[src/rtl/eth_fifo_pkg.sv]
// Shared types and constants for the switch-port FIFO: word layout and a
// width helper used for pointer and occupancy counters.
package eth_fifo_pkg;

   localparam int ETH_WORD_W = 34;
   localparam int SOP_BIT    = 33;
   localparam int EOP_BIT    = 32;

   typedef logic [ETH_WORD_W-1:0] eth_word_t;

   // Ceiling log2; clog2(1) = 0, clog2(17) = 5.
   function automatic int clog2(input int value);
      int res;
      int v;
      res = 32'sd0;
      v   = value - 32'sd1;
      while (v > 32'sd0) begin
         res = res + 32'sd1;
         v   = v >> 1;
      end
      return res;
   endfunction

endpackage

[src/rtl/eth_sync_fifo_if.sv]
// Handshake/bus bundle between ingress port logic (master) and the
// eth_sync_fifo (slave).
interface eth_sync_fifo_if #(
   parameter int DATA_WIDTH = eth_fifo_pkg::ETH_WORD_W,
   parameter int DEPTH      = 16
) ();
   import eth_fifo_pkg::*;

   localparam int LW = clog2(DEPTH + 1);

   logic                  flush;
   logic                  wrEnable;
   logic [DATA_WIDTH-1:0] inData;
   logic                  rdEnable;
   logic [DATA_WIDTH-1:0] outData;
   logic                  outValid;
   logic                  fifo_full;
   logic                  fifo_empty;
   logic                  almost_full;
   logic                  almost_empty;
   logic [LW-1:0]         level;
   logic                  overflow;
   logic                  underflow;

   modport master (
      output flush, wrEnable, inData, rdEnable,
      input  outData, outValid, fifo_full, fifo_empty, almost_full,
             almost_empty, level, overflow, underflow
   );

   modport slave (
      input  flush, wrEnable, inData, rdEnable,
      output outData, outValid, fifo_full, fifo_empty, almost_full,
             almost_empty, level, overflow, underflow
   );

endinterface

[src/rtl/eth_fifo_ram.sv]
// DEPTH x DATA_WIDTH storage: synchronous write, asynchronous read address.
// Contents are intentionally not reset.
module eth_fifo_ram #(
   parameter int DATA_WIDTH = 34,
   parameter int DEPTH      = 16,
   parameter int AW         = 4
) (
   input  logic                  clk,
   input  logic                  we,
   input  logic [AW-1:0]         waddr,
   input  logic [DATA_WIDTH-1:0] wdata,
   input  logic [AW-1:0]         raddr,
   output logic [DATA_WIDTH-1:0] rdata
);

   logic [DATA_WIDTH-1:0] mem [DEPTH];

   // Storage write port.
   always_ff @(posedge clk) begin
      if (we) begin
         mem[waddr] <= wdata;
      end
   end

   assign rdata = mem[raddr];

endmodule

[src/rtl/eth_sync_fifo.sv]
// Synchronous FIFO for the switch port datapath with level, watermark flags,
// sticky error flags and flush. Build option ETH_FIFO_FWFT_EN selects FWFT read.
module eth_sync_fifo
   import eth_fifo_pkg::*;
#(
   parameter int DATA_WIDTH = ETH_WORD_W,
   parameter int DEPTH      = 16,
   parameter int AF_LEVEL   = 12,
   parameter int AE_LEVEL   = 2
) (
   input logic            clk,
   input logic            reset,
   eth_sync_fifo_if.slave bus
);

   localparam int AW = clog2(DEPTH);
   localparam int LW = clog2(DEPTH + 1);

   logic [AW-1:0]         wr_ptr_r;
   logic [AW-1:0]         rd_ptr_r;
   logic [LW-1:0]         level_r;
   logic [LW-1:0]         level_nxt_s;
   logic                  full_r;
   logic                  empty_r;
   logic                  af_r;
   logic                  ae_r;
   logic                  ovf_r;
   logic                  unf_r;
   logic                  wr_acc_s;
   logic                  rd_acc_s;
   logic                  ram_we_s;
   logic [DATA_WIDTH-1:0] ram_rdata_s;

   // Wrap by compare-and-reset so DEPTH need not be a power of two.
   function automatic logic [AW-1:0] ptr_inc(input logic [AW-1:0] p);
      return (p == AW'(DEPTH - 1)) ? '0 : p + AW'(1'b1);
   endfunction

   // Accept decisions from registered flags and the resulting next level.
   always_comb begin
      wr_acc_s = bus.wrEnable & ~full_r;
      rd_acc_s = bus.rdEnable & ~empty_r;
      ram_we_s = wr_acc_s & ~bus.flush;
      case ({wr_acc_s, rd_acc_s})
         2'b10:   level_nxt_s = level_r + LW'(1'b1);
         2'b01:   level_nxt_s = level_r - LW'(1'b1);
         default: level_nxt_s = level_r;
      endcase
   end

   eth_fifo_ram #(
      .DATA_WIDTH (DATA_WIDTH),
      .DEPTH      (DEPTH),
      .AW         (AW)
   ) u_ram (
      .clk   (clk),
      .we    (ram_we_s),
      .waddr (wr_ptr_r),
      .wdata (bus.inData),
      .raddr (rd_ptr_r),
      .rdata (ram_rdata_s)
   );

   // Pointers, occupancy, watermark and sticky error flags.
   always_ff @(posedge clk or negedge reset) begin
      if (!reset) begin
         wr_ptr_r <= '0;
         rd_ptr_r <= '0;
         level_r  <= '0;
         full_r   <= 1'b0;
         empty_r  <= 1'b1;
         af_r     <= 1'b0;
         ae_r     <= 1'b1;
         ovf_r    <= 1'b0;
         unf_r    <= 1'b0;
      end else if (bus.flush) begin
         wr_ptr_r <= '0;
         rd_ptr_r <= '0;
         level_r  <= '0;
         full_r   <= 1'b0;
         empty_r  <= 1'b1;
         af_r     <= 1'b0;
         ae_r     <= 1'b1;
         ovf_r    <= 1'b0;
         unf_r    <= 1'b0;
      end else begin
         if (wr_acc_s) begin
            wr_ptr_r <= ptr_inc(wr_ptr_r);
         end
         if (rd_acc_s) begin
            rd_ptr_r <= ptr_inc(rd_ptr_r);
         end
         level_r <= level_nxt_s;
         full_r  <= (level_nxt_s == LW'(DEPTH));
         empty_r <= (level_nxt_s == '0);
         af_r    <= (level_nxt_s >= LW'(AF_LEVEL));
         ae_r    <= (level_nxt_s <= LW'(AE_LEVEL));
         if (bus.wrEnable && full_r) begin
            ovf_r <= 1'b1;
         end
         if (bus.rdEnable && empty_r) begin
            unf_r <= 1'b1;
         end
      end
   end

`ifdef ETH_FIFO_FWFT_EN
   assign bus.outData  = ram_rdata_s;
   assign bus.outValid = ~empty_r;
`else
   logic [DATA_WIDTH-1:0] out_data_r;
   logic                  out_valid_r;

   // Registered read: head word captured on the accepting edge, held otherwise.
   always_ff @(posedge clk or negedge reset) begin
      if (!reset) begin
         out_data_r  <= '0;
         out_valid_r <= 1'b0;
      end else if (bus.flush) begin
         out_valid_r <= 1'b0;
      end else begin
         out_valid_r <= rd_acc_s;
         if (rd_acc_s) begin
            out_data_r <= ram_rdata_s;
         end
      end
   end

   assign bus.outData  = out_data_r;
   assign bus.outValid = out_valid_r;
`endif

   assign bus.fifo_full    = full_r;
   assign bus.fifo_empty   = empty_r;
   assign bus.almost_full  = af_r;
   assign bus.almost_empty = ae_r;
   assign bus.level        = level_r;
   assign bus.overflow     = ovf_r;
   assign bus.underflow    = unf_r;

endmodule

[src/flat_wrapper.sv]
// flat-port wrapper written by rule: the top's interface ports become plain ports
module eth_sync_fifo_flat import eth_fifo_pkg::*;
#(
   parameter int DATA_WIDTH = ETH_WORD_W,
   parameter int DEPTH      = 16,
   parameter int AF_LEVEL   = 12,
   parameter int AE_LEVEL   = 2
)
  (clk, reset, bus_flush, bus_wrEnable, bus_inData, bus_rdEnable, bus_outData, bus_outValid, bus_fifo_full, bus_fifo_empty, bus_almost_full, bus_almost_empty, bus_level, bus_overflow, bus_underflow);
  eth_sync_fifo_if #(.DATA_WIDTH(DATA_WIDTH), .DEPTH(DEPTH)) bus_i ();
  input logic clk;
  input logic reset;
  input wire logic [$bits(bus_i.flush)-1:0] bus_flush;
  input wire logic [$bits(bus_i.wrEnable)-1:0] bus_wrEnable;
  input wire logic [$bits(bus_i.inData)-1:0] bus_inData;
  input wire logic [$bits(bus_i.rdEnable)-1:0] bus_rdEnable;
  output wire logic [$bits(bus_i.outData)-1:0] bus_outData;
  output wire logic [$bits(bus_i.outValid)-1:0] bus_outValid;
  output wire logic [$bits(bus_i.fifo_full)-1:0] bus_fifo_full;
  output wire logic [$bits(bus_i.fifo_empty)-1:0] bus_fifo_empty;
  output wire logic [$bits(bus_i.almost_full)-1:0] bus_almost_full;
  output wire logic [$bits(bus_i.almost_empty)-1:0] bus_almost_empty;
  output wire logic [$bits(bus_i.level)-1:0] bus_level;
  output wire logic [$bits(bus_i.overflow)-1:0] bus_overflow;
  output wire logic [$bits(bus_i.underflow)-1:0] bus_underflow;
  assign bus_i.flush = bus_flush;
  assign bus_i.wrEnable = bus_wrEnable;
  assign bus_i.inData = bus_inData;
  assign bus_i.rdEnable = bus_rdEnable;
  assign bus_outData = bus_i.outData;
  assign bus_outValid = bus_i.outValid;
  assign bus_fifo_full = bus_i.fifo_full;
  assign bus_fifo_empty = bus_i.fifo_empty;
  assign bus_almost_full = bus_i.almost_full;
  assign bus_almost_empty = bus_i.almost_empty;
  assign bus_level = bus_i.level;
  assign bus_overflow = bus_i.overflow;
  assign bus_underflow = bus_i.underflow;
  eth_sync_fifo #(.DATA_WIDTH(DATA_WIDTH), .DEPTH(DEPTH), .AF_LEVEL(AF_LEVEL), .AE_LEVEL(AE_LEVEL)) u_core (.clk(clk), .reset(reset), .bus(bus_i));
endmodule
[config.mk]
export PLATFORM = asap7
export DESIGN_NAME = eth_sync_fifo_flat
export DESIGN_NICKNAME = d
export VERILOG_FILES = /design/src/rtl/eth_fifo_pkg.sv /design/src/rtl/eth_sync_fifo_if.sv /design/src/rtl/eth_fifo_ram.sv /design/src/rtl/eth_sync_fifo.sv /design/src/flat_wrapper.sv
export SDC_FILE = /design/constraint.sdc
export NUM_CORES = 1
export LEC_CHECK = 0
export BUFFER_PORTS_ARGS = -buffer_cell BUFx2_ASAP7_75t_R
export CAP_MARGIN = 15
export CORE_ASPECT_RATIO = 1.25
export CORE_MARGIN = 0.75
export CORE_UTILIZATION = 65
export CORNER = TC
export DETAILED_ROUTE_END_ITERATION = 8
export HOLD_SLACK_MARGIN = 5.0
export PLACE_DENSITY = 0.85
export SYNTH_ARGS = -nofsm -noshare
export SYNTH_HDL_FRONTEND = slang
export SYNTH_HIERARCHICAL = 1
export SYNTH_MINIMUM_KEEP_SIZE = 0
export SYNTH_SLANG_ARGS = --single-unit
[constraint.sdc]
# times in ps, capacitances in fF
create_clock -name clk -period 540 [get_ports clk]
set_input_delay 108 -clock clk [delete_from_list [all_inputs] [get_ports clk]]
set_output_delay 108 -clock clk [all_outputs]
set_load 1 [all_outputs]
==> impl_metrics.sql, run 1 <==
INSERT INTO impl_metrics (metric_group, metric, value, unit) VALUES
('final_layout', 'design.final.nets', '3098', ''),
('timing', 'fmax', '2325', 'MHz'),
('detailed_routing', 'drt_pre_antenna_iters', '6', ''),
('clocking', 'tritoncts', 'built', ''),
('global_routing', 'pin_count_of_the_biggest_net_entering_global_routing', '93', ''),
('place', 'place_hpwl', '4952', 'µm'),
('place', 'place.port_buffers', '84', ''),
('critical_path', 'criticalPathCategory', 'flip-flop to flip-flop', ''),
('critical_path', 'cell_chain_critical_path', 'INVx3 -> BUFx3 -> OA211x2 -> OA33x2 -> AND2x4 -> AND3x1 -> AO21x1', ''),
('critical_path', 'critical-path-max-stage-delay', '82', 'ps'),
('detailed_routing', 'wl_m2', '2791', 'µm'),
('clocking', 'cts_num_sinks', '598', ''),
('die', 'floorplan.initialDensity', '65.27', '%'),
('clocking', 'cts.repair.resized', '0', ''),
('critical_path', 'crit_path_max_fanout', '69', ''),
('final_layout', 'post_route_cells_drive_above_1_share', '23.07', '%'),
('timing', 'post_route_setup_tns', '0', 'ps'),
('synth', 'syn_inst', '3105', ''),
('timing', 'fin_ws', '109.9', 'ps'),
('global_routing', 'grt_pass1_wl', '12500', 'µm'),
('timing', 'worst_slew_pin_slew', '222.0', 'ps'),
('synth', 'synth_area_per_cell', '0.1304', 'µm²'),
('pwr', 'cellPowerDensity', '8600', 'mW/mm²'),
('job', 'reported_max_cap_violation_count', '0', ''),
('detailed_routing', 'remaining_drc_errors', '0', ''),
('final_layout', 'antenna_cells', '0', ''),
('clocking', 'worstSkewPairLatency', '107', 'ps'),
('global_routing', 'globalRouteOverflowTotal', '0', ''),
('detailed_routing', 'routed_wirelength', '8117', 'µm'),
('clocking', 'number_of_post_cts_setup_repair_buffers', '0', ''),
('timing', 'finalSetupViolations', '0', ''),
('clocking', 'ctsHoldBuffers', '0', ''),
('clocking', 'cts.path.max_buffers', '3', ''),
('die', 'die_width', '23.82', 'µm'),
('pwr', 'total_leakage_power', '368.9', 'nW'),
('critical_path', 'worstSetupStartpointType', 'flip-flop', ''),
('clocking', 'cts.reportedPaths.clkPinSlew', '18', 'ps'),
('timing', 'timing_hold_violations_final', '0', ''),
('detailed_routing', 'dr_total_vias', '26220', ''),
('timing', 'post-route-period-util', '79.66', '%'),
('global_routing', 'grt_usage', '13.77', '%'),
('die', 'num_rows', '103', ''),
('die', 'die_h', '29.40', 'µm'),
('detailed_routing', 'post_drt_wl_per_cell', '2.469', 'µm'),
('place', 'gp_congestion', '0.5619', ''),
('die', 'die_area', '700.3', 'µm²'),
('clocking', 'cts_root_buf', 'BUFx8_ASAP7_75t_R', ''),
('timing', 'maxSlewHeadroom', '30.64', '%'),
('synth', 'synth_top_cell_by_area', 'DFFHQNx1_ASAP7_75t_R', ''),
('synth', 'yosysWarningCount', '34', ''),
('outcome', 'outcome', 'finished clean', ''),
('timing', 'finalMaxSlewViolations', '0', ''),
('detailed_routing', 'post_drt_via_cell_ratio', '7.975', ''),
('place', 'place_ws', '121.5', 'ps'),
('critical_path', 'worst_endpoint_required_time', '635', 'ps'),
('synth', 'ys.flop_type', 'DFFHQNx1_ASAP7_75t_R', ''),
('final_layout', 'synthToLayoutAreaGrowth', '2.244', '%'),
('timing', 'fin_worst_skew', '13.44', 'ps'),
('critical_path', 'worst_setup_path_end_kind', 'flip-flop', ''),
('synth', 'most_frequent_cells_after_synthesis', '544 x DFFHQNx1_ASAP7_75t_R, 496 x AO21x1_ASAP7_75t_R, 482 x NOR2x1_ASAP7_75t_R, 348 x NAND2x1_ASAP7_75t_R, 331 x INVx1_ASAP7_75t_R', ''),
('synth', 'yosys.area.top_type_share', '39.19', '%'),
('die', 'boundaryPins', '85', ''),
('timing', 'unrepaired_setup_endpoints_after_global_routing', 'no', ''),
('synth', 'netlist_top_cells_area', 'DFFHQNx1_ASAP7_75t_R 39%, AO21x1_ASAP7_75t_R 11%, NOR2x1_ASAP7_75t_R 10%, OA211x2_ASAP7_75t_R 7.9%, NAND2x1_ASAP7_75t_R 7.5%', ''),
('pwr', 'vdd_drop_max', '3852', 'µV'),
('clocking', 'htree_num_levels', '1', ''),
('die', 'core_area', '620.2', 'µm²'),
('detailed_routing', 'dr.first_iter.drc_count', '847', ''),
('detailed_routing', 'postRouteAntennaNets', '0', ''),
('detailed_routing', 'detailroute.wirelength.m3', '4226', 'µm'),
('detailed_routing', 'wire_length_on_m4', '937', 'µm');
[cell families after synthesis]
logic type / share of synthesized area, %
other cells: 0.01081
flops: 44.24
fa+ha+maj: 0.05043
compound gates: 23.46
buf+inv: 10.30
simple gates: 21.62
xor+xnor: 0.3170
[placed cells by master, fill, tap and decap left out, types with 9 or more instances in the layout]
master	netlist	routed
AND2x2_ASAP7_75t_R	15	15
AND2x4_ASAP7_75t_R	36	36
AND3x1_ASAP7_75t_R	40	40
AO21x1_ASAP7_75t_R	496	496
AO21x2_ASAP7_75t_R	20	20
BUFx10_ASAP7_75t_R	0	9
BUFx16f_ASAP7_75t_R	0	28
BUFx2_ASAP7_75t_R	124	87
BUFx3_ASAP7_75t_R	77	33
BUFx6f_ASAP7_75t_R	40	19
DFFASRHQNx1_ASAP7_75t_R	54	54
DFFHQNx1_ASAP7_75t_R	544	544
INVx1_ASAP7_75t_R	331	328
NAND2x1_ASAP7_75t_R	348	348
NOR2x1_ASAP7_75t_R	482	482
OA211x2_ASAP7_75t_R	273	273
OA21x2_ASAP7_75t_R	71	71
OA33x2_ASAP7_75t_R	68	68
TIEHIx1_ASAP7_75t_R	1	54
[area by class of cell]
cell class | count | area (µm²)
Clock inverter | 9 | 1.312
Fill cell | 2996 | 206.3
Sequential cell | 598 | 179.1
Multi-Input combinational cell | 1894 | 184.0
Clock buffer | 47 | 12.96
Tap cell | 206 | 6.007
Inverter | 339 | 15.15
Tie cell | 54 | 2.362
Timing Repair Buffer | 141 | 13.03
[path summary, 6_finish.rpt]
| path | startpoint | slack [ps] | to |
|---|---|---|---|
| max | u_core/rd_ptr_r[0] | 110 | u_core/bus.outData[26] |
| min | reset | 29 | u_core/bus.underflow |
| max reg2reg | u_core/rd_ptr_r[0] | 110 | u_core/bus.outData[26] |
| min reg2reg | u_core/u_ram/mem[1][27] | 65 | u_core/u_ram/mem[1][27] |
| max in group asynchronous | reset | 390 | u_core/bus.outData[1] |
| min in group clk | bus_flush | 33 | u_core/bus.level[0] |
[power by group]
group          switching [mW]  leakage [nW]  internal, mW
clock                   0.460          21.4         0.517
sequential              0.134           127          1.61
combinational           0.352           221         0.482
[state kept, by name, indices dropped and copies added (netlist names), 4 cells and up]
| name | count |
|---|---|
| u_core/rd_ptr_r | 4 |
| u_core/bus.level | 5 |
| u_core/wr_ptr_r | 4 |
| u_core/u_ram/mem | 544 |
| u_core/bus.outData | 34 |
[layer usage]
metal | GRT usage, % | share of wire [%] | vias to the layer above
M5 | 2.147 | 2.0 | 0
M3 | 30.52 | 52 | 1724
M2 | 31.43 | 34 | 14270
M1 | - | - | 10090
M6 | 0 | 0 | 0
M7 | 0 | 0 | -
M4 | 2.536 | 12 | 140
[through the flow]
step / utilization, % / cell area [µm²] / std cells / hold WS, ps
after floorplan: - / 407.1 / 3158 / 64.22
after CTS: 66.73 / 413.9 / 3288 / 26.24
after global placement: 64.43 / 399.6 / 3232 / 65.48
after global routing: 66.73 / 413.9 / 3288 / 24.42
final: 66.73 / 413.9 / 3288 / 29.49
after detailed placement: 64.43 / 399.6 / 3232 / 65.41
[critical path: cells and delay by family, from the launching register on]
| kind | cells | cell delay [ps] |
|---|---|---|
| buffers and inverters | 2 | 117 |
| AO/OA/AOI/OAI | 3 | 148 |
| flip-flops | 1 | 75 |
| AND/OR/NAND/NOR | 2 | 39 |
Note: power is estimated with default switching activity, not from simulation.
==> run 2, diff against run 1 <==
--- a/config.mk
+++ b/config.mk
@@ -9,11 +9,11 @@
 export CAP_MARGIN = 15
 export CORE_ASPECT_RATIO = 1.25
 export CORE_MARGIN = 0.75
-export CORE_UTILIZATION = 65
+export CORE_UTILIZATION = 62
 export CORNER = TC
 export DETAILED_ROUTE_END_ITERATION = 8
 export HOLD_SLACK_MARGIN = 5.0
-export PLACE_DENSITY = 0.85
+export PLACE_DENSITY = 0.82
 export SYNTH_ARGS = -nofsm -noshare
 export SYNTH_HDL_FRONTEND = slang
 export SYNTH_HIERARCHICAL = 1
==> constraint.sdc (replaced) <==
# times in ps, capacitances in fF
create_clock -name clk -period 440 [get_ports clk]
set_input_delay 88 -clock clk [delete_from_list [all_inputs] [get_ports clk]]
set_output_delay 88 -clock clk [all_outputs]
set_load 1 [all_outputs]
==> run 2 against run 1 <==
Effect of this change:
- final cell count grew 0.73%
- non-clock buffer count increased by 19
- sequential share of layout area down 0.20 points
- cell area increased by 0.47%
- core utilization shrank 2.5 points
- largest cell class unchanged
==> impl_metrics.sql, run 2 (synthesis results as in run 1) <==
INSERT INTO impl_metrics (metric_group, metric, value, unit) VALUES
('final_layout', 'design.final.nets', '3118', ''),
('critical_path', 'cell_chain_critical_path', 'INVx4 -> BUFx10 -> NAND2x1 -> OA211x2 -> OA33x2 -> AND2x4 -> AND3x1 -> AO21x1', ''),
('die', 'num_rows', '105', ''),
('timing', 'timing_hold_violations_final', '0', ''),
('pwr', 'total_leakage_power', '372.9', 'nW'),
('detailed_routing', 'detailroute.wirelength.m3', '4101', 'µm'),
('clocking', 'cts.path.max_buffers', '3', ''),
('pwr', 'vdd_drop_max', '4723', 'µV'),
('clocking', 'tritoncts', 'built', ''),
('critical_path', 'worst_endpoint_required_time', '532', 'ps'),
('detailed_routing', 'drt_pre_antenna_iters', '4', ''),
('critical_path', 'reg2reg_depth', '8', ''),
('timing', 'unrepaired_setup_endpoints_after_global_routing', 'no', ''),
('die', 'floorplan.initialDensity', '62.51', '%'),
('critical_path', 'cp_slowest_cell', 'DFFASRHQNx1_ASAP7_75t_R', ''),
('clocking', 'cts.repair.resized', '0', ''),
('global_routing', 'pin_count_of_the_biggest_net_entering_global_routing', '96', ''),
('timing', 'worst_slew_pin_slew', '229.9', 'ps'),
('detailed_routing', 'routed_wirelength', '7784', 'µm'),
('detailed_routing', 'remaining_drc_errors', '0', ''),
('place', 'dp_cells', '3255', ''),
('detailed_routing', 'post_drt_via_cell_ratio', '7.813', ''),
('final_layout', 'post_route_cells_drive_above_1_share', '23.53', '%'),
('timing', 'fin_worst_skew', '12.92', 'ps'),
('timing', 'post_route_setup_tns', '0', 'ps'),
('clocking', 'cts.reportedPaths.clkPinSlew', '18', 'ps'),
('die', 'die_area', '732.3', 'µm²'),
('timing', 'finalSetupViolations', '0', ''),
('global_routing', 'grt_usage', '12.63', '%'),
('final_layout', 'layout.cells.most_common_list', '544 x DFFHQNx1_ASAP7_75t_R, 496 x AO21x1_ASAP7_75t_R, 482 x NOR2x1_ASAP7_75t_R', ''),
('job', 'reported_max_cap_violation_count', '0', ''),
('global_routing', 'grt_pass1_wl', '12100', 'µm'),
('critical_path', 'critical-path-max-stage-delay', '73', 'ps'),
('global_routing', 'via_count_of_the_first_global_routing_pass', '23830', ''),
('critical_path', 'criticalPathCategory', 'flip-flop to flip-flop', ''),
('clocking', 'cts_made_buffers', '31', ''),
('die', 'core_area', '647.6', 'µm²'),
('critical_path', 'cp_top_family', 'compound AO/OA/AOI/OAI gates', ''),
('critical_path', 'worst_setup_path_end_kind', 'flip-flop', ''),
('timing', 'finalCriticalPeriod', '384.7', 'ps'),
('timing', 'post-route-period-util', '87.44', '%'),
('detailed_routing', 'wl_m2', '2745', 'µm'),
('final_layout', 'largest_reg_flops', '544', ''),
('clocking', 'htree_num_levels', '1', ''),
('timing', 'finalMaxSlewViolations', '0', ''),
('detailed_routing', 'post_drt_wl_per_cell', '2.350', 'µm'),
('pwr', 'cellPowerDensity', '10420', 'mW/mm²'),
('final_layout', 'mostFrequentLayoutCell', 'DFFHQNx1_ASAP7_75t_R', ''),
('clocking', 'cts_root_buf', 'BUFx8_ASAP7_75t_R', ''),
('detailed_routing', 'dr_total_vias', '25880', ''),
('place', 'place_hpwl', '4813', 'µm'),
('place', 'gp_congestion', '0.5743', ''),
('die', 'die_h', '30.07', 'µm'),
('clocking', 'worstSkewPairLatency', '108', 'ps'),
('final_layout', 'max_flop_register', 'u_core/u_ram/mem', ''),
('detailed_routing', 'postRouteAntennaNets', '0', ''),
('timing', 'fmax', '2599', 'MHz'),
('worst_hold_path', 'worstHoldPathType', 'primary input to async pin', ''),
('timing', 'maxSlewHeadroom', '28.16', '%'),
('critical_path', 'cp_data_arrival_time', '477', 'ps'),
('clocking', 'ctsHoldBuffers', '0', ''),
('final_layout', 'synthToLayoutAreaGrowth', '2.723', '%'),
('critical_path', 'critical_path.n_buffers_inverters', '2', ''),
('outcome', 'outcome', 'finished clean', ''),
('final_layout', 'finish.cell_count_without_fillers', '3312', ''),
('place', 'place.port_buffers', '84', ''),
('critical_path', 'worstSetupStartpointType', 'flip-flop', ''),
('detailed_routing', 'wire_length_on_m4', '783', 'µm'),
('critical_path', 'minimum_setup_slack_among_reg_to_reg_paths', '55', 'ps'),
('die', 'die_width', '24.35', 'µm'),
('critical_path', 'regToRegEndpoint', 'u_core/bus.outData[9]', ''),
('final_layout', 'antenna_cells', '0', ''),
('clocking', 'cts_num_sinks', '598', ''),
('critical_path', 'crit_path_max_fanout', '92', ''),
('global_routing', 'globalRouteOverflowTotal', '0', ''),
('clocking', 'number_of_post_cts_setup_repair_buffers', '0', ''),
('die', 'boundaryPins', '85', ''),
('critical_path', 'r2r-start', 'u_core/rd_ptr_r[1]', ''),
('detailed_routing', 'dr.first_iter.drc_count', '856', '');
## run 2: where the power goes
part           internal, mW  switching (mW)  total [mW]
clock                 0.606           0.563        1.17
sequential             1.98           0.166        2.15
combinational         0.593           0.423        1.02
total                  3.18            1.15        4.33
## run 2: worst max path at each step
stage                       start                    end  slack (ps)  depth (start not counted)
2_1_floorplan        bus_rdEnable   u_core/bus.fifo_full          48                         11
3_3_place_gp         bus_wrEnable   u_core/bus.fifo_full          66                         10
3_5_place_dp         bus_wrEnable   u_core/bus.fifo_full          62                         10
4_1_cts        u_core/rd_ptr_r[0]  u_core/bus.outData[2]          78                          8
5_1_grt        u_core/rd_ptr_r[1]  u_core/bus.outData[9]          52                          8
6_report       u_core/rd_ptr_r[1]  u_core/bus.outData[9]          55                          8
## run 2: area by class of cell
type | count | area (µm²)
clock buffer | 48 | 12.44
tap | 210 | 6.124
clock inverter | 9 | 1.604
sequential | 598 | 179.1
inverter | 339 | 15.13
timing repair buffer | 160 | 15.10
tie | 54 | 2.362
multi-input combinational | 1894 | 184.0
fill | 3104 | 231.7
## run 2: stage by stage
step	total power, mW	utilization [%]	area (µm²)	worst slack (ps)	hold slack (ps)
after floorplan	3.065	-	407.1	47.64	61.33
after global placement	3.195	62.04	401.8	66.47	65.46
after detailed placement	3.210	62.04	401.8	62.19	65.28
after CTS	4.336	64.21	415.8	77.89	12.46
after global routing	4.437	64.21	415.8	52.15	11.56
final	4.335	64.21	415.8	55.28	14.83
## run 2: metal layers
metal / track usage [%] / share of wire [%]
M7: 0 / 0
M6: 0 / 0
M3: 28.36 / 53
M2: 28.67 / 35
M5: 2.013 / 2.0
M4: 1.829 / 10
==> run 3, diff against run 2 <==
--- a/config.mk
+++ b/config.mk
@@ -7,7 +7,7 @@
 export LEC_CHECK = 0
 export BUFFER_PORTS_ARGS = -buffer_cell BUFx2_ASAP7_75t_R
 export CAP_MARGIN = 15
-export CORE_ASPECT_RATIO = 1.25
+export CORE_ASPECT_RATIO = 2
 export CORE_MARGIN = 0.75
 export CORE_UTILIZATION = 62
 export CORNER = TC
==> run 3 against run 2 <==
Effect of this change:
- die area grew 0.56%
- first-iteration DRC count shrank 4.9%
- clock-buffer cell count shrank 12
- combinational power is essentially flat
- critical path depth shrank 1
- total power shrank 4.2%
- cell area shrank 0.81%
- register-to-register slack lost 43 ps
- non-clock buffer count shrank 17
==> impl_metrics.sql, run 3 (synthesis results as in run 1) <==
INSERT INTO impl_metrics (metric_group, metric, value, unit) VALUES
('outcome', 'outcome', 'finished clean', ''),
('place', 'gp_congestion', '0.6140', ''),
('critical_path', 'worst_setup_path_end_kind', 'flip-flop', ''),
('critical_path', 'crit_path_max_fanout', '86', ''),
('clocking', 'tritoncts', 'built', ''),
('detailed_routing', 'remaining_drc_errors', '0', ''),
('final_layout', 'multi_input_area', '184.0', 'µm²'),
('timing', 'unrepaired_setup_endpoints_after_global_routing', 'no', ''),
('detailed_routing', 'postRouteAntennaNets', '0', ''),
('place', 'dp_cells', '3294', ''),
('global_routing', 'grt_pass1_wl', '12410', 'µm'),
('detailed_routing', 'dr.first_iter.drc_count', '814', ''),
('critical_path', 'worst_endpoint_required_time', '532', 'ps'),
('global_routing', 'm4_usage', '1.479', '%'),
('global_routing', 'pin_count_of_the_biggest_net_entering_global_routing', '138', ''),
('timing', 'post-route-period-util', '97.20', '%'),
('die', 'die_width', '19.57', 'µm'),
('clocking', 'cts.reportedPaths.clkPinSlew', '20', 'ps'),
('timing', 'timing_hold_violations_final', '0', ''),
('detailed_routing', 'routed_wirelength', '8160', 'µm'),
('pwr', 'vdd_drop_max', '3877', 'µV'),
('final_layout', 'finish.cell_count_without_fillers', '3341', ''),
('worst_hold_path', 'worstHoldPathType', 'primary input to async pin', ''),
('critical_path', 'crit_path_start', 'u_core/rd_ptr_r[1]', ''),
('global_routing', 'grt_usage', '12.99', '%'),
('global_routing', 'm2_usage', '27.27', '%'),
('clocking', 'cts_root_buf', 'BUFx8_ASAP7_75t_R', ''),
('timing', 'fin_worst_skew', '10.60', 'ps'),
('place', 'placed_cell_area', '401.8', 'µm²'),
('timing', 'maxSlewHeadroom', '25.77', '%'),
('critical_path', 'r2r-start', 'u_core/rd_ptr_r[1]', ''),
('global_routing', 'grt_use_m3', '30.88', '%'),
('global_routing', 'busiest_layer', 'M3', ''),
('final_layout', 'postLayoutCellArea', '412.5', 'µm²'),
('final_layout', 'regArea', '179.1', 'µm²'),
('clocking', 'cts.path.max_buffers', '3', ''),
('critical_path', 'criticalPathCategory', 'flip-flop to flip-flop', ''),
('timing', 'fmax', '2338', 'MHz'),
('clocking', 'cts.repair.resized', '0', ''),
('final_layout', 'max_flop_register', 'u_core/u_ram/mem', ''),
('global_routing', 'globalRouteOverflowTotal', '0', ''),
('clocking', 'ctsHoldBuffers', '0', ''),
('final_layout', 'largest_reg_flops', '544', ''),
('critical_path', 'worstSetupStartpointType', 'flip-flop', ''),
('timing', 'post_route_setup_tns', '0', 'ps'),
('die', 'die_area', '736.4', 'µm²'),
('detailed_routing', 'post_drt_via_cell_ratio', '7.688', ''),
('final_layout', 'post_route_cells_drive_above_1_share', '22.86', '%'),
('final_layout', 'mostFrequentLayoutCell', 'DFFHQNx1_ASAP7_75t_R', ''),
('final_layout', 'synthToLayoutAreaGrowth', '1.891', '%'),
('critical_path', 'cp_top_family', 'compound AO/OA/AOI/OAI gates', ''),
('timing', 'worst_slew_pin_slew', '237.5', 'ps'),
('critical_path', 'cp_slowest_cell', 'OA211x2_ASAP7_75t_R', ''),
('job', 'reported_max_cap_violation_count', '0', ''),
('clocking', 'htree_num_levels', '1', ''),
('final_layout', 'antenna_cells', '0', ''),
('die', 'boundaryPins', '85', ''),
('timing', 'finalMaxSlewViolations', '0', ''),
('detailed_routing', 'post_drt_wl_per_cell', '2.442', 'µm'),
('critical_path', 'critical_path.n_buffers_inverters', '2', ''),
('critical_path', 'critical-path-max-stage-delay', '77', 'ps'),
('global_routing', 'via_count_of_the_first_global_routing_pass', '23710', ''),
('detailed_routing', 'drt_pre_antenna_iters', '4', ''),
('die', 'floorplan.initialDensity', '62.50', '%'),
('place', 'place.port_buffers', '84', ''),
('critical_path', 'cp_data_arrival_time', '520', 'ps'),
('clocking', 'cts_num_sinks', '598', ''),
('pwr', 'total_power', '4.155', 'mW'),
('pwr', 'total_leakage_power', '364.1', 'nW'),
('final_layout', 'n_fill_cell', '3185', ''),
('die', 'num_rows', '133', ''),
('clocking', 'number_of_post_cts_setup_repair_buffers', '0', ''),
('die', 'die_h', '37.63', 'µm'),
('pwr', 'cellPowerDensity', '10070', 'mW/mm²'),
('timing', 'finalSetupViolations', '0', ''),
('final_layout', 'design.final.nets', '3097', ''),
('final_layout', 'layout.cells.most_common_list', '544 x DFFHQNx1_ASAP7_75t_R, 496 x AO21x1_ASAP7_75t_R, 482 x NOR2x1_ASAP7_75t_R', ''),
('clocking', 'worstSkewPairLatency', '102', 'ps'),
('critical_path', 'cell_chain_critical_path', 'INVx4 -> BUFx10 -> OA211x2 -> OA33x2 -> AND2x4 -> AND3x1 -> AO21x1', ''),
('clocking', 'cts_made_buffers', '27', ''),
('timing', 'finalCriticalPeriod', '427.7', 'ps'),
('place', 'place_hpwl', '5094', 'µm'),
('die', 'core_area', '647.7', 'µm²'),
('detailed_routing', 'dr_total_vias', '25690', '');
==> run 3: final cells by class <==
| class | instances | area share (%) |
|---|---|---|
| clock buffers | 36 | 2.259 |
| clock inverters | 11 | 0.3358 |
| inverters | 339 | 3.669 |
| multi-input cells | 1894 | 44.60 |
| flip-flops and latches | 598 | 43.42 |
| well taps | 266 | 1.881 |
| tie cells | 54 | 0.5727 |
| repair buffers | 143 | 3.259 |
==> run 3: worst reg2reg max path, stage delays in order (launching register included) <==
cell and delay, ps:
DFFASRHQNx1_ASAP7_75t_R 72, INVx4_ASAP7_75t_R 40, BUFx10_ASAP7_75t_R 52, OA211x2_ASAP7_75t_R 149, OA33x2_ASAP7_75t_R 43, AND2x4_ASAP7_75t_R 22
AND3x1_ASAP7_75t_R 20, AO21x1_ASAP7_75t_R 24
==> run 3: final timing paths <==
path                                                 to  slack (ps)  cells past startpoint
max in group asynchronous         u_core/bus.outData[5]         316                      2
worst max register to register   u_core/bus.outData[33]          12                      7
worst max-delay path             u_core/bus.outData[33]          12                      7
worst min-delay path                 u_core/wr_ptr_r[1]          19                      1
worst min register to register  u_core/u_ram/mem[13][0]          65                      2
min in group clk                u_core/u_ram/mem[9][17]          25                      2
==> run 3: per-stage QoR <==
stage / setup WS [ps] / hold slack [ps] / util (%)
final: 12.33 / 19.30 / 63.68
after global routing: 41.71 / 15.03 / 63.68
after CTS: 66.10 / 14.07 / 63.68
after detailed placement: 56.63 / 65.21 / 62.03
after global placement: 63.34 / 65.41 / 62.03
after floorplan: 47.64 / 61.33 / -
==> run 3: where the power goes <==
| group | total [mW] | switching (mW) | internal, mW |
|---|---|---|---|
| registers | 2.14 | 0.166 | 1.98 |
| logic | 1.02 | 0.428 | 0.593 |
| clock network | 0.990 | 0.536 | 0.454 |
==> run 3: metal layers <==
layer	wire length [µm]	part of all wire, %
M2	2724	33
M3	4541	56
M4	673	8.2
M5	220	2.7
M6	0	0
M7	0	0
